<file path="config.mk">
export PLATFORM = asap7
export DESIGN_NAME = call_stack_sequencer
export DESIGN_NICKNAME = d
export VERILOG_FILES = /design/src/rtl/call_stack_sequencer.sv
export SDC_FILE = /design/constraint.sdc
export NUM_CORES = 1
export LEC_CHECK = 0
export ABC_AREA = 1
export BUFFER_PORTS_ARGS = -buffer_cell BUFx2_ASAP7_75t_R
export CORE_ASPECT_RATIO = 1.5
export CORE_MARGIN = 1
export CORE_UTILIZATION = 30
export CORNER = BC
export DETAILED_ROUTE_END_ITERATION = 7
export SLEW_MARGIN = 20
export SYNTH_ARGS = -nofsm -noshare
export SYNTH_HDL_FRONTEND = slang
export SYNTH_SLANG_ARGS = --single-unit
</file>
<file path="constraint.sdc">
# times in ps, capacitances in fF
create_clock -name clk -period 600 [get_ports clk]
set_clock_uncertainty 15 [all_clocks]
set_input_delay 60 -clock clk [delete_from_list [all_inputs] [get_ports clk]]
set_output_delay 60 -clock clk [all_outputs]
set_load 1 [all_outputs]
</file>
<file path="src/rtl/call_stack_sequencer.sv">
// call_stack_sequencer: program sequencer with a hardware return-address stack.
// pm_addr is the combinational next fetch address; pc, sp and the sticky error
// flags are registered. Program memory samples pm_addr on the falling edge.
module call_stack_sequencer #(
   parameter int unsigned ADDR_W      = 8,
   parameter int unsigned STACK_DEPTH = 4,
   parameter int unsigned RESET_ADDR  = 0,
   parameter int unsigned SP_W        = $clog2(STACK_DEPTH + 1)
) (
   input  logic              clk,
   input  logic              reset,
   input  logic              sync_reset,
   input  logic              hold,
   input  logic              jmp,
   input  logic              jmp_nz,
   input  logic              dont_jmp,
   input  logic              call,
   input  logic              ret,
   input  logic [ADDR_W-1:0] jmp_addr,
   output logic [ADDR_W-1:0] pm_addr,
   output logic [ADDR_W-1:0] pc,
   output logic [SP_W-1:0]   sp,
   output logic              stack_full,
   output logic              stack_empty,
   output logic              overflow,
   output logic              underflow
);

   // Entry index width; a single-entry stack still needs a one-bit index.
   localparam int unsigned IDX_W = (STACK_DEPTH > 1) ? $clog2(STACK_DEPTH) : 1;
   localparam int unsigned SLOTS = 1 << IDX_W;
   localparam logic [ADDR_W-1:0] RESET_V = ADDR_W'(RESET_ADDR);
   localparam logic [SP_W-1:0]   DEPTH_V = SP_W'(STACK_DEPTH);

   logic              started_q, started_d;
   logic [ADDR_W-1:0] pc_q, pc_d;
   logic [SP_W-1:0]   sp_q, sp_d;
   logic              overflow_q, overflow_d;
   logic              underflow_q, underflow_d;

   logic [ADDR_W-1:0] stack_q [0:SLOTS-1];
   logic [ADDR_W-1:0] pc_inc_s;
   logic [IDX_W-1:0]  top_idx_s;
   logic [IDX_W-1:0]  push_idx_s;
   logic              push_s;

   // Sequential-address and stack-index helpers; pc+1 wraps modulo 2^ADDR_W.
   always_comb begin
      pc_inc_s   = pc_q + 1'b1;
      top_idx_s  = IDX_W'(sp_q - 1'b1);
      push_idx_s = IDX_W'(sp_q);
   end

   // Next-address priority selection together with the stack/flag effects it gates.
   always_comb begin
      pc_d        = pc_inc_s;
      sp_d        = sp_q;
      overflow_d  = overflow_q;
      underflow_d = underflow_q;
      push_s      = 1'b0;
      started_d   = 1'b1;
      if (!started_q || sync_reset) begin
         // Not yet started or restarting: fetch from the reset vector, clear stack state.
         pc_d        = RESET_V;
         sp_d        = '0;
         overflow_d  = 1'b0;
         underflow_d = 1'b0;
      end else if (hold) begin
         pc_d = pc_q;
      end else if (ret) begin
         // ret dominates a simultaneous call; an empty stack falls through to pc+1.
         if (sp_q != '0) begin
            pc_d = stack_q[top_idx_s];
            sp_d = sp_q - 1'b1;
         end else begin
            pc_d        = pc_inc_s;
            underflow_d = 1'b1;
         end
      end else if (call) begin
         // The jump is taken even when the push is refused on a full stack.
         pc_d = jmp_addr;
         if (sp_q < DEPTH_V) begin
            push_s = 1'b1;
            sp_d   = sp_q + 1'b1;
         end else begin
            overflow_d = 1'b1;
         end
      end else if (jmp) begin
         pc_d = jmp_addr;
      end else if (jmp_nz && !dont_jmp) begin
         pc_d = jmp_addr;
      end else begin
         pc_d = pc_inc_s;
      end
   end

   // Control state: pc follows pm_addr every edge, async reset clears everything.
   always_ff @(posedge clk or negedge reset) begin
      if (!reset) begin
         started_q   <= 1'b0;
         pc_q        <= RESET_V;
         sp_q        <= '0;
         overflow_q  <= 1'b0;
         underflow_q <= 1'b0;
      end else begin
         started_q   <= started_d;
         pc_q        <= pc_d;
         sp_q        <= sp_d;
         overflow_q  <= overflow_d;
         underflow_q <= underflow_d;
      end
   end

   // Return-address storage; contents are meaningless above sp, so no reset.
   always_ff @(posedge clk) begin
      if (push_s) begin
         stack_q[push_idx_s] <= pc_inc_s;
      end
   end

   // Output mapping; status bits decode registered sp only.
   always_comb begin
      pm_addr     = pc_d;
      pc          = pc_q;
      sp          = sp_q;
      stack_full  = (sp_q == DEPTH_V);
      stack_empty = (sp_q == '0);
      overflow    = overflow_q;
      underflow   = underflow_q;
   end

endmodule

</file>
==> results of run 1 <==
## logic make-up (layout without fill, tap and decap cells)
group / Yosys count / after routing
and+or+nand+nor: 140 / 140
AOI/OAI and AO/OA: 85 / 85
buffers and inverters: 61 / 94
DFF: 46 / 46
xor gates and xnor gates: 5 / 5
other: 1 / 15
## final cells by class
class / instances / area, µm² / area share [%]
Clock buffer: 7 / 0.846 / 1.72
Clock inverter: 1 / 0.0583 / 0.119
Inverter: 47 / 2.11 / 4.30
Multi-Input combinational cell: 230 / 24.8 / 50.5
Sequential cell: 46 / 14.6 / 29.8
Tap cell: 108 / 3.15 / 6.41
Tie cell: 15 / 0.656 / 1.34
Timing Repair Buffer: 39 / 2.84 / 5.79
## how the worst min path moves through the flow
stage                                    endpoint                     from  slack [ps]
after floorplan           stack_q[0][1]$_DFFE_PP_  stack_q[0][1]$_DFFE_PP_          19
after global placement    stack_q[0][1]$_DFFE_PP_  stack_q[0][1]$_DFFE_PP_          20
after detailed placement  stack_q[1][1]$_DFFE_PP_  stack_q[1][1]$_DFFE_PP_          20
after CTS                         pc[1]$_DFF_PN0_                    reset           3
after global routing              pc[1]$_DFF_PN0_                    reset           4
final                             pc[0]$_DFF_PN0_                    reset           4
## layout by cell type (no fill, tap or decap), types with 2 or more instances in the layout
master,count
NOR2x1,55
TIEHIx1,15
NOR3x1,5
NOR2x2,6
AND3x1,3
INVx1,43
OAI21x1,21
INVx2,5
NAND3x1,19
AOI21x1,43
DFFHQNx1,32
AO21x1,12
DFFASRHQNx1,14
AOI22x1,2
OA21x2,7
BUFx4,6
BUFx2,39
NAND2x1,44
OR2x2,3
XOR2x2,5
## per-stage QoR
stage	hold WS (ps)	utilization [%]	power, µW	setup slack (ps)	instances
floorplan	19.1	-	287	345	352
global placement	19.8	33.8	300	242	485
detailed placement	20.2	33.8	301	239	485
CTS	2.92	34.5	373	189	493
global route	3.78	34.5	383	174	493
finish	4.35	34.5	369	189	493
## cell usage after synthesis
cell type / instances
BUFx2: 5
AOI22x1: 2
NAND2x2: 1
NAND2x1: 44
OAI21x1: 21
NOR2x1: 55
INVx2: 4
BUFx6f: 6
NOR3x1: 5
OA21x2: 7
AO21x1: 12
OR2x2: 3
BUFx3: 1
BUFx4f: 1
AND2x2: 1
AND3x1: 3
OR4x2: 1
NOR2x2: 6
DFFHQNx1: 32
TIEHIx1: 1
BUFx12f: 1
AND2x4: 1
INVx1: 43
AND4x1: 1
XOR2x2: 5
AOI21x1: 43
NAND3x1: 19
DFFASRHQNx1: 14
## layer usage
| layer | share of wire, % | up-vias | GRT usage, % |
|---|---|---|---|
| M7 | 0 | - | 0 |
| M6 | 0 | 0 | 0 |
| M5 | 4.1 | 0 | 2.41 |
| M4 | 4.1 | 34 | 0.947 |
| M3 | 57 | 87 | 12.4 |
| M2 | 35 | 1503 | 10.1 |
| M1 | - | 1146 | - |
## flip-flops by register name (all words and copies together) (netlist names)
name,count
stack_q,32
pc,8
underflow,1
overflow,1
sp,3
started_q,1
## worst max-delay path: cells and delay by family (launching register included)
kind                   cells  cell delay, ps
DFF                        1             122
and+or+nand+nor            5             129
buffers and inverters      1              19
AOI/OAI and AO/OA          2              17
## report_power, final
group / switching [µW] / internal [µW] / leakage [µW]
clock network: 38.0 / 35.7 / 0.000718
registers: 22.7 / 148 / 0.00633
logic: 76.8 / 48.6 / 0.0188
total: 137 / 232 / 0.0258
==> impl_metrics.env, run 1 <==
export IMPL_status="finished clean"
export IMPL_path_clk_slew_ps=19
export IMPL_hp_class="primary input to asynchronous set/reset pin"
export IMPL_firstDrtPassIters=2
export IMPL_r2r_slack_ps=285
export IMPL_final_nets=401
export IMPL_grtUsageTotal_pct=5.38
export IMPL_worst_slew_pin_slew_ps=193
export IMPL_fin_crit_ps=411
export IMPL_hold_buffers=0
export IMPL_drc=0
export IMPL_grt_overflow=0
export IMPL_cap_violations=0
export IMPL_cp_slowest_cell="DFFASRHQNx1"
export IMPL_hpwl_um=654
export IMPL_cts_tree="built"
export IMPL_cts_sinks=46
export IMPL_ys_types=28
export IMPL_fp_row_count=54
export IMPL_tns_ps=0
export IMPL_report_final_slew_viol_count=0
export IMPL_numCtsBuffers=5
export IMPL_hold_viol_final=0
export IMPL_timing_rr_start="sp[0]$_DFFE_PN0P_"
export IMPL_crit_type="flop to primary output"
export IMPL_die_h_um=16.7
export IMPL_max_slew_margin_pct=39.7
export IMPL_grt_start_max_net_pins=21
export IMPL_synth_compound_area_share_pct=22.0
export IMPL_n_antenna_cell=0
export IMPL_r2r_end="stack_q[2][5]$_DFFE_PP_"
export IMPL_initial_core_util_pct=30.4
export IMPL_synth_xor_area_share_pct=1.85
export IMPL_critPathRequiredTime_ps=525
export IMPL_cts_setup_buffers=0
export IMPL_wl_per_cell_um=1.67
export IMPL_p_leak_uw=0.0258
export IMPL_drt_total_wl_um=824
export IMPL_finalSetupViolations=0
export IMPL_yosysTopAreaCell="DFFHQNx1"
export IMPL_ir_drop_mv=1.91
export IMPL_timing_critical_path_from="sp[1]$_DFFE_PN0P_"
export IMPL_ioPinCount=40
export IMPL_crit_path_cell_trace="NOR2x1 -> NAND2x1 -> NAND2x1 -> NOR2x1 -> AOI21x1 -> NAND2x1 -> AOI21x1 -> BUFx2"
export IMPL_start_kind="flop"
export IMPL_cp_max_fo=20
export IMPL_arrival_ps=336
export IMPL_endpoint="pm_addr[4]"
export IMPL_syn_inst=338
export IMPL_drt_iter0_markers=23
export IMPL_crit_path_end_kind="primary output"
export IMPL_grt_pass1_wl_mm=1.33
export IMPL_routabilityCongestion=0.529
export IMPL_finalCritPeriodShare_pct=68.5
export IMPL_vias=2770
export IMPL_clk_latency_ps=44
export IMPL_ys_seq_elements=46
export IMPL_synth_top_area_share_pct=21.5
export IMPL_cts_htree_levels=2
export IMPL_n_fill_cell=677
export IMPL_yosys_warnings=1
export IMPL_route_m3_wl_um=466
export IMPL_fmax_ghz=2.43
export IMPL_power_density_mw_per_mm2=7520
export IMPL_route_m4_wl_um=34
export IMPL_drive_gt1_share_pct=19.7
export IMPL_cts_root_buf="BUFx4"
export IMPL_synthAdderAreaFrac_pct=0
export IMPL_slowest_delay_ps=122
export IMPL_grt_pass1_vias=2717
export IMPL_io_buffer_count=39
export IMPL_dpl_cell_area_um2=48.2
export IMPL_netlist_area_um2=43.3
export IMPL_ys_top_cells_by_area="DFFHQNx1 (22%), DFFASRHQNx1 (12%), AOI21x1 (12%), NOR2x1 (11%), NAND2x1 (8.9%)"
export IMPL_synth_simple_area_share_pct=33.5
export IMPL_m2Wirelength_um=288
export IMPL_synth_avg_cell_area_um2=0.128
export IMPL_dieArea_um2=197
export IMPL_clock_path_buffers=2
export IMPL_crit_top_cell="NAND2x1"
export IMPL_syn2layout_area_growth_pct=13.4
export IMPL_reg2reg_depth=6
export IMPL_cts_resized=0
export IMPL_die_w_um=11.8
export IMPL_ant_nets=0
export IMPL_rsz0062_at_grt="no"
export IMPL_avgViaCountPerCell=5.62
export IMPL_synth_comb_area_leader="simple AND/OR/NAND/NOR gates"
export IMPL_coreArea_um2=143
export IMPL_fin_area_um2=49.1
export IMPL_synth_seq_area_share_pct=33.8
(Power assumes the default switching activity.)
==> run 2: changes to the inputs <==
Clock period 600 ps to 330 ps, I/O delays scaled along.
==> run 2 against run 1 <==
  * Worst hold slack lost 3.8 ps
  * Combinational power grew 94%
  * Setup slack lost 170 ps
  * Via count grew 2.3%
  * Critical endpoint is now pm_addr[5]
==> impl_metrics.env, run 2 (synthesized netlist as in run 1, its figures left out) <==
export IMPL_initial_core_util_pct=30.4
export IMPL_vias=2833
export IMPL_io_buffer_count=39
export IMPL_largest_reg_flops=32
export IMPL_die_w_um=11.8
export IMPL_grt_overflow=0
export IMPL_fin_crit_ps=306
export IMPL_dieArea_um2=197
export IMPL_start_kind="flop"
export IMPL_slowest_delay_ps=75
export IMPL_cts_sinks=46
export IMPL_cts_htree_levels=2
export IMPL_r2r_slack_ps=84
export IMPL_p_leak_uw=0.0265
export IMPL_report_final_slew_viol_count=0
export IMPL_firstDrtPassIters=3
export IMPL_critPathRequiredTime_ps=282
export IMPL_ant_nets=0
export IMPL_finalSetupViolations=0
export IMPL_arrival_ps=258
export IMPL_avgViaCountPerCell=5.61
export IMPL_placedCellCount=490
export IMPL_grtUsageTotal_pct=5.37
export IMPL_crit_path_end_kind="primary output"
export IMPL_crit_path_cell_trace="NOR2x1 -> NAND2x1 -> NAND2x1 -> NOR2x1 -> AOI21x1 -> NAND2x1 -> AOI21x1 -> BUFx2"
export IMPL_path_clk_slew_ps=22
export IMPL_syn2layout_area_growth_pct=15.3
export IMPL_status="finished clean"
export IMPL_hpwl_um=683
export IMPL_finalCritPeriodShare_pct=92.8
export IMPL_numCtsBuffers=5
export IMPL_n_antenna_cell=0
export IMPL_die_h_um=16.7
export IMPL_cts_tree="built"
export IMPL_fp_row_count=54
export IMPL_largest_register="stack_q"
export IMPL_fmax_ghz=3.26
export IMPL_drt_total_wl_um=835
export IMPL_rsz0062_at_grt="no"
export IMPL_layout_common_cells="NOR2x1 (55), BUFx2 (46), NAND2x1 (44)"
export IMPL_grt_pass1_wl_mm=1.34
export IMPL_drt_iter0_markers=19
export IMPL_hp_class="primary input to flop"
export IMPL_clk_latency_ps=45
export IMPL_max_slew_margin_pct=72.3
export IMPL_stdcell_count=505
export IMPL_power_density_mw_per_mm2=13200
export IMPL_cts_setup_buffers=0
export IMPL_cts_root_buf="BUFx4"
export IMPL_dp_slack_ps=74.4
export IMPL_tns_ps=0
export IMPL_cp_max_fo=8
export IMPL_crit_top_cell="NAND2x1"
export IMPL_grt_start_max_net_pins=17
export IMPL_drc=0
export IMPL_cap_violations=0
export IMPL_ir_drop_mv=3.03
export IMPL_hold_viol_final=0
export IMPL_cp_slowest_cell="DFFASRHQNx1"
export IMPL_drive_gt1_share_pct=22.2
export IMPL_power_total_uw=661
export IMPL_crit_type="flop to primary output"
export IMPL_clock_path_buffers=2
export IMPL_grt_pass1_vias=2751
export IMPL_coreArea_um2=143
export IMPL_worst_slew_pin_slew_ps=88.7
export IMPL_ioPinCount=40
export IMPL_fin_ws_ps=23.7
export IMPL_wl_per_cell_um=1.65
export IMPL_routabilityCongestion=0.551
export IMPL_final_nets=413
export IMPL_final_common_cell="NOR2x1"
[run 2: changes by cell type in the layout (fill, tap and decap cells not counted)]
cell	previous run	this run
BUFx12	1	0
BUFx3	0	5
INVx4	0	1
INVx5	0	1
BUFx4	6	5
INVx3	0	1
INVx2	5	4
BUFx2	39	46
[run 2: timing repair]
item,4_1_cts,5_1_grt
hold buffers,7,0
resized for setup,0,0
endpoints found under the setup margin,0,0
endpoints found under the hold margin,19,0
[run 2: path summary, 6_finish.rpt]
kind	from	to	cells after the start
max	sp[1]$_DFFE_PN0P_	pm_addr[5]	8
min	jmp_addr[4]	pc[4]$_DFF_PN0_	5
max reg2reg	sp[0]$_DFFE_PN0P_	stack_q[2][6]$_DFFE_PP_	6
min reg2reg	stack_q[0][1]$_DFFE_PP_	stack_q[0][1]$_DFFE_PP_	1
max in group asynchronous	reset	pc[4]$_DFF_PN0_	4
min in group asynchronous	reset	pc[0]$_DFF_PN0_	4
[run 2: final cells by class]
cell class,instances,area [µm²]
tie cells,15,0.656
inverters,47,2.11
multi-input cells,230,24.8
clock inverters,3,0.262
fillers,686,92.6
repair buffers,51,3.79
clock buffers,5,0.510
well taps,108,3.15
flip-flops and latches,46,14.6
[run 2: routing by layer]
layer,track usage (%),routed length [µm],vias to the layer above
M4,1.05,33,34
M3,11.9,460,87
M5,2.49,42,0
M7,0,0,-
M6,0,0,0
M2,10.5,298,1542
M1,-,-,1170
[run 2: report_power, final]
part,switching [µW],internal [µW]
logic,151,90.6
registers,31.7,268
clock network,76.8,42.7
[run 2: metrics by stage]
stage          cell area [µm²]  hold WS, ps  util (%)
6_report                  50.0        0.553      35.1
3_5_place_dp              48.7         20.3      34.2
5_1_grt                   50.0        0.120      35.1
3_3_place_gp              48.7         19.9      34.2
2_1_floorplan             43.9         1.10         -
4_1_cts                   50.0        0.308      35.1
[run 2: critical path: cells and delay by family, from the launching register on]
kind                   cells  cell delay [ps]
DFF                        1               75
and+or+nand+nor            5               99
buffers and inverters      1               19
AOI/OAI and AO/OA          2               18
==> run 3: changes to the inputs <==
Settings changed: CORE_ASPECT_RATIO 1.5 to default.
==> run 3 against run 2 <==
  * Wire length fell by 1.9%
  * Critical path depth fell by 1
  * Maximum frequency fell by 3.2%
  * Core utilization fell by 0.40 points
  * Worst hold slack got worse by 0.29 ps
  * Non-clock buffer count did not move
  * Die area fell by 0.49%
  * Sequential cell count did not move
  * Critical endpoint is now pm_addr[4]
  * Setup slack got worse by 10 ps
  * First-iteration DRC count rose by 120%
==> impl_metrics.env, run 3 (synthesized netlist as in run 1, its figures left out) <==
export IMPL_arrival_ps=268
export IMPL_dieArea_um2=197
export IMPL_report_final_slew_viol_count=0
export IMPL_tns_ps=0
export IMPL_hp_class="primary input to flop"
export IMPL_timing_rr_start="started_q$_DFF_PN0_"
export IMPL_largest_register="stack_q"
export IMPL_n_antenna_cell=0
export IMPL_r2r_slack_ps=73
export IMPL_r2r_end="stack_q[2][4]$_DFFE_PP_"
export IMPL_vias=2874
export IMPL_clock_path_buffers=2
export IMPL_largest_reg_flops=32
export IMPL_syn2layout_area_growth_pct=13.9
export IMPL_fmax_ghz=3.16
export IMPL_path_clk_slew_ps=22
export IMPL_worst_slew_pin_slew_ps=86.2
export IMPL_grt_use_m2_pct=12.4
export IMPL_slowest_delay_ps=74
export IMPL_cts_sinks=46
export IMPL_status="finished clean"
export IMPL_timing_critical_path_from="sp[1]$_DFFE_PN0P_"
export IMPL_wl_per_cell_um=1.69
export IMPL_die_w_um=14.0
export IMPL_m4_usage_pct=1.48
export IMPL_drive_gt1_share_pct=22.2
export IMPL_drc=0
export IMPL_crit_path_end_kind="primary output"
export IMPL_start_kind="flop"
export IMPL_power_total_uw=664
export IMPL_grtUsageTotal_pct=5.38
export IMPL_drt_total_wl_um=819
export IMPL_cp_slowest_cell="DFFASRHQNx1"
export IMPL_finalCritPeriodShare_pct=95.8
export IMPL_path_buf_inv=1
export IMPL_grt_busiest_layer="M2"
export IMPL_crit_cells=7
export IMPL_drt_iter0_markers=41
export IMPL_io_buffer_count=39
export IMPL_firstDrtPassIters=3
export IMPL_p_leak_uw=0.0264
export IMPL_endpoint="pm_addr[4]"
export IMPL_die_h_um=14.0
export IMPL_reg2reg_depth=6
export IMPL_final_common_cell="NOR2x1"
export IMPL_crit_path_cell_trace="AND2x4 -> AOI21x1 -> NOR2x2 -> NAND2x1 -> NAND2x1 -> AOI21x1 -> BUFx2"
export IMPL_ioPinCount=40
export IMPL_grt_start_max_net_pins=17
export IMPL_grt_pass1_wl_mm=1.34
export IMPL_clk_latency_ps=45
export IMPL_fin_crit_ps=316
export IMPL_hpwl_um=632
export IMPL_stdcell_count=485
export IMPL_fp_row_count=44
export IMPL_n_fill_cell=715
export IMPL_grt_overflow=0
export IMPL_critPathRequiredTime_ps=282
export IMPL_cts_tree="built"
export IMPL_grt_pass1_vias=2792
export IMPL_hold_depth=5
export IMPL_ir_drop_mv=3.47
export IMPL_cts_htree_levels=2
export IMPL_power_density_mw_per_mm2=13400
export IMPL_cap_violations=0
export IMPL_cts_root_buf="BUFx4"
export IMPL_avgViaCountPerCell=5.93
export IMPL_finalSetupViolations=0
export IMPL_coreArea_um2=142
export IMPL_ant_nets=0
export IMPL_routabilityCongestion=0.527
export IMPL_critPathTopFamily="simple AND/OR/NAND/NOR gates"
export IMPL_placedCellCount=469
export IMPL_numCtsBuffers=5
export IMPL_crit_type="flop to primary output"
export IMPL_rsz0062_at_grt="no"
export IMPL_final_nets=413
export IMPL_max_slew_margin_pct=73.1
export IMPL_hold_viol_final=0
export IMPL_layout_common_cells="NOR2x1 (55), BUFx2 (47), NAND2x1 (44)"
export IMPL_m3_usage_pct=10.6
export IMPL_cp_max_fo=8
export IMPL_initial_core_util_pct=30.4
[run 3: changes by cell type in the layout (fill, tap and decap cells not counted)]
| cell | delta |
|---|---|
| INVx5 | -1 |
| INVx4 | -1 |
| INVx3 | +1 |
| INVx6 | +1 |
| BUFx3 | -1 |
| BUFx2 | +1 |
[run 3: metrics by stage]
step	utilization, %	cell area, µm²	setup WS (ps)	hold WS, ps
after floorplan	-	43.9	102	1.10
after global placement	33.7	48.0	65.0	19.8
after detailed placement	33.7	48.0	61.5	20.1
after CTS	34.7	49.4	11.3	0.207
after global routing	34.7	49.4	1.84	0.770
final	34.7	49.4	13.7	0.259
[run 3: metal layers]
metal  wire [µm]  vias to the layer above
M7             0                        -
M6             0                        0
M5            26                        0
M4            46                       30
M3           397                      107
M2           348                     1567
M1             -                     1170
[run 3: area by class of cell]
cell class	count	area, µm²	area share [%]
inverter	47	2.11	4.28
tie	15	0.656	1.33
timing repair buffer	51	3.78	7.65
multi-input combinational	230	24.8	50.3
tap	88	2.57	5.20
clock inverter	3	0.262	0.532
sequential	46	14.6	29.7
clock buffer	5	0.510	1.03
[run 3: how the worst min path moves through the flow]
stage	start	end	slack, ps
floorplan	reset	overflow$_DFFE_PN0P_	1
global placement	stack_q[0][1]$_DFFE_PP_	stack_q[0][1]$_DFFE_PP_	20
detailed placement	stack_q[0][1]$_DFFE_PP_	stack_q[0][1]$_DFFE_PP_	20
CTS	jmp_addr[5]	pc[5]$_DFF_PN0_	0.2
global route	jmp_addr[6]	pc[6]$_DFF_PN0_	0.8
finish	jmp_addr[5]	pc[5]$_DFF_PN0_	0.3
[run 3: what timing repair did]
action,4_1_cts,5_1_grt
hold buffers,8,0
hold endpoints to repair,20,0
gates resized for setup,0,0
setup buffers,0,0
setup endpoints to repair,0,0
[run 3: power by group]
part | internal [µW] | total (µW) | switching [µW]
Sequential | 268 | 298 | 29.9
Combinational | 90.6 | 243 | 152
Clock | 42.9 | 123 | 80.1
[run 3: worst reg2reg max path: cells and delay by family (launching register included)]
| kind | cells | stage delay (ps) |
|---|---|---|
| AO/OA/AOI/OAI | 1 | 11 |
| buffers and inverters | 1 | 37 |
| AND/OR/NAND/NOR | 4 | 139 |
| flip-flops | 1 | 43 |
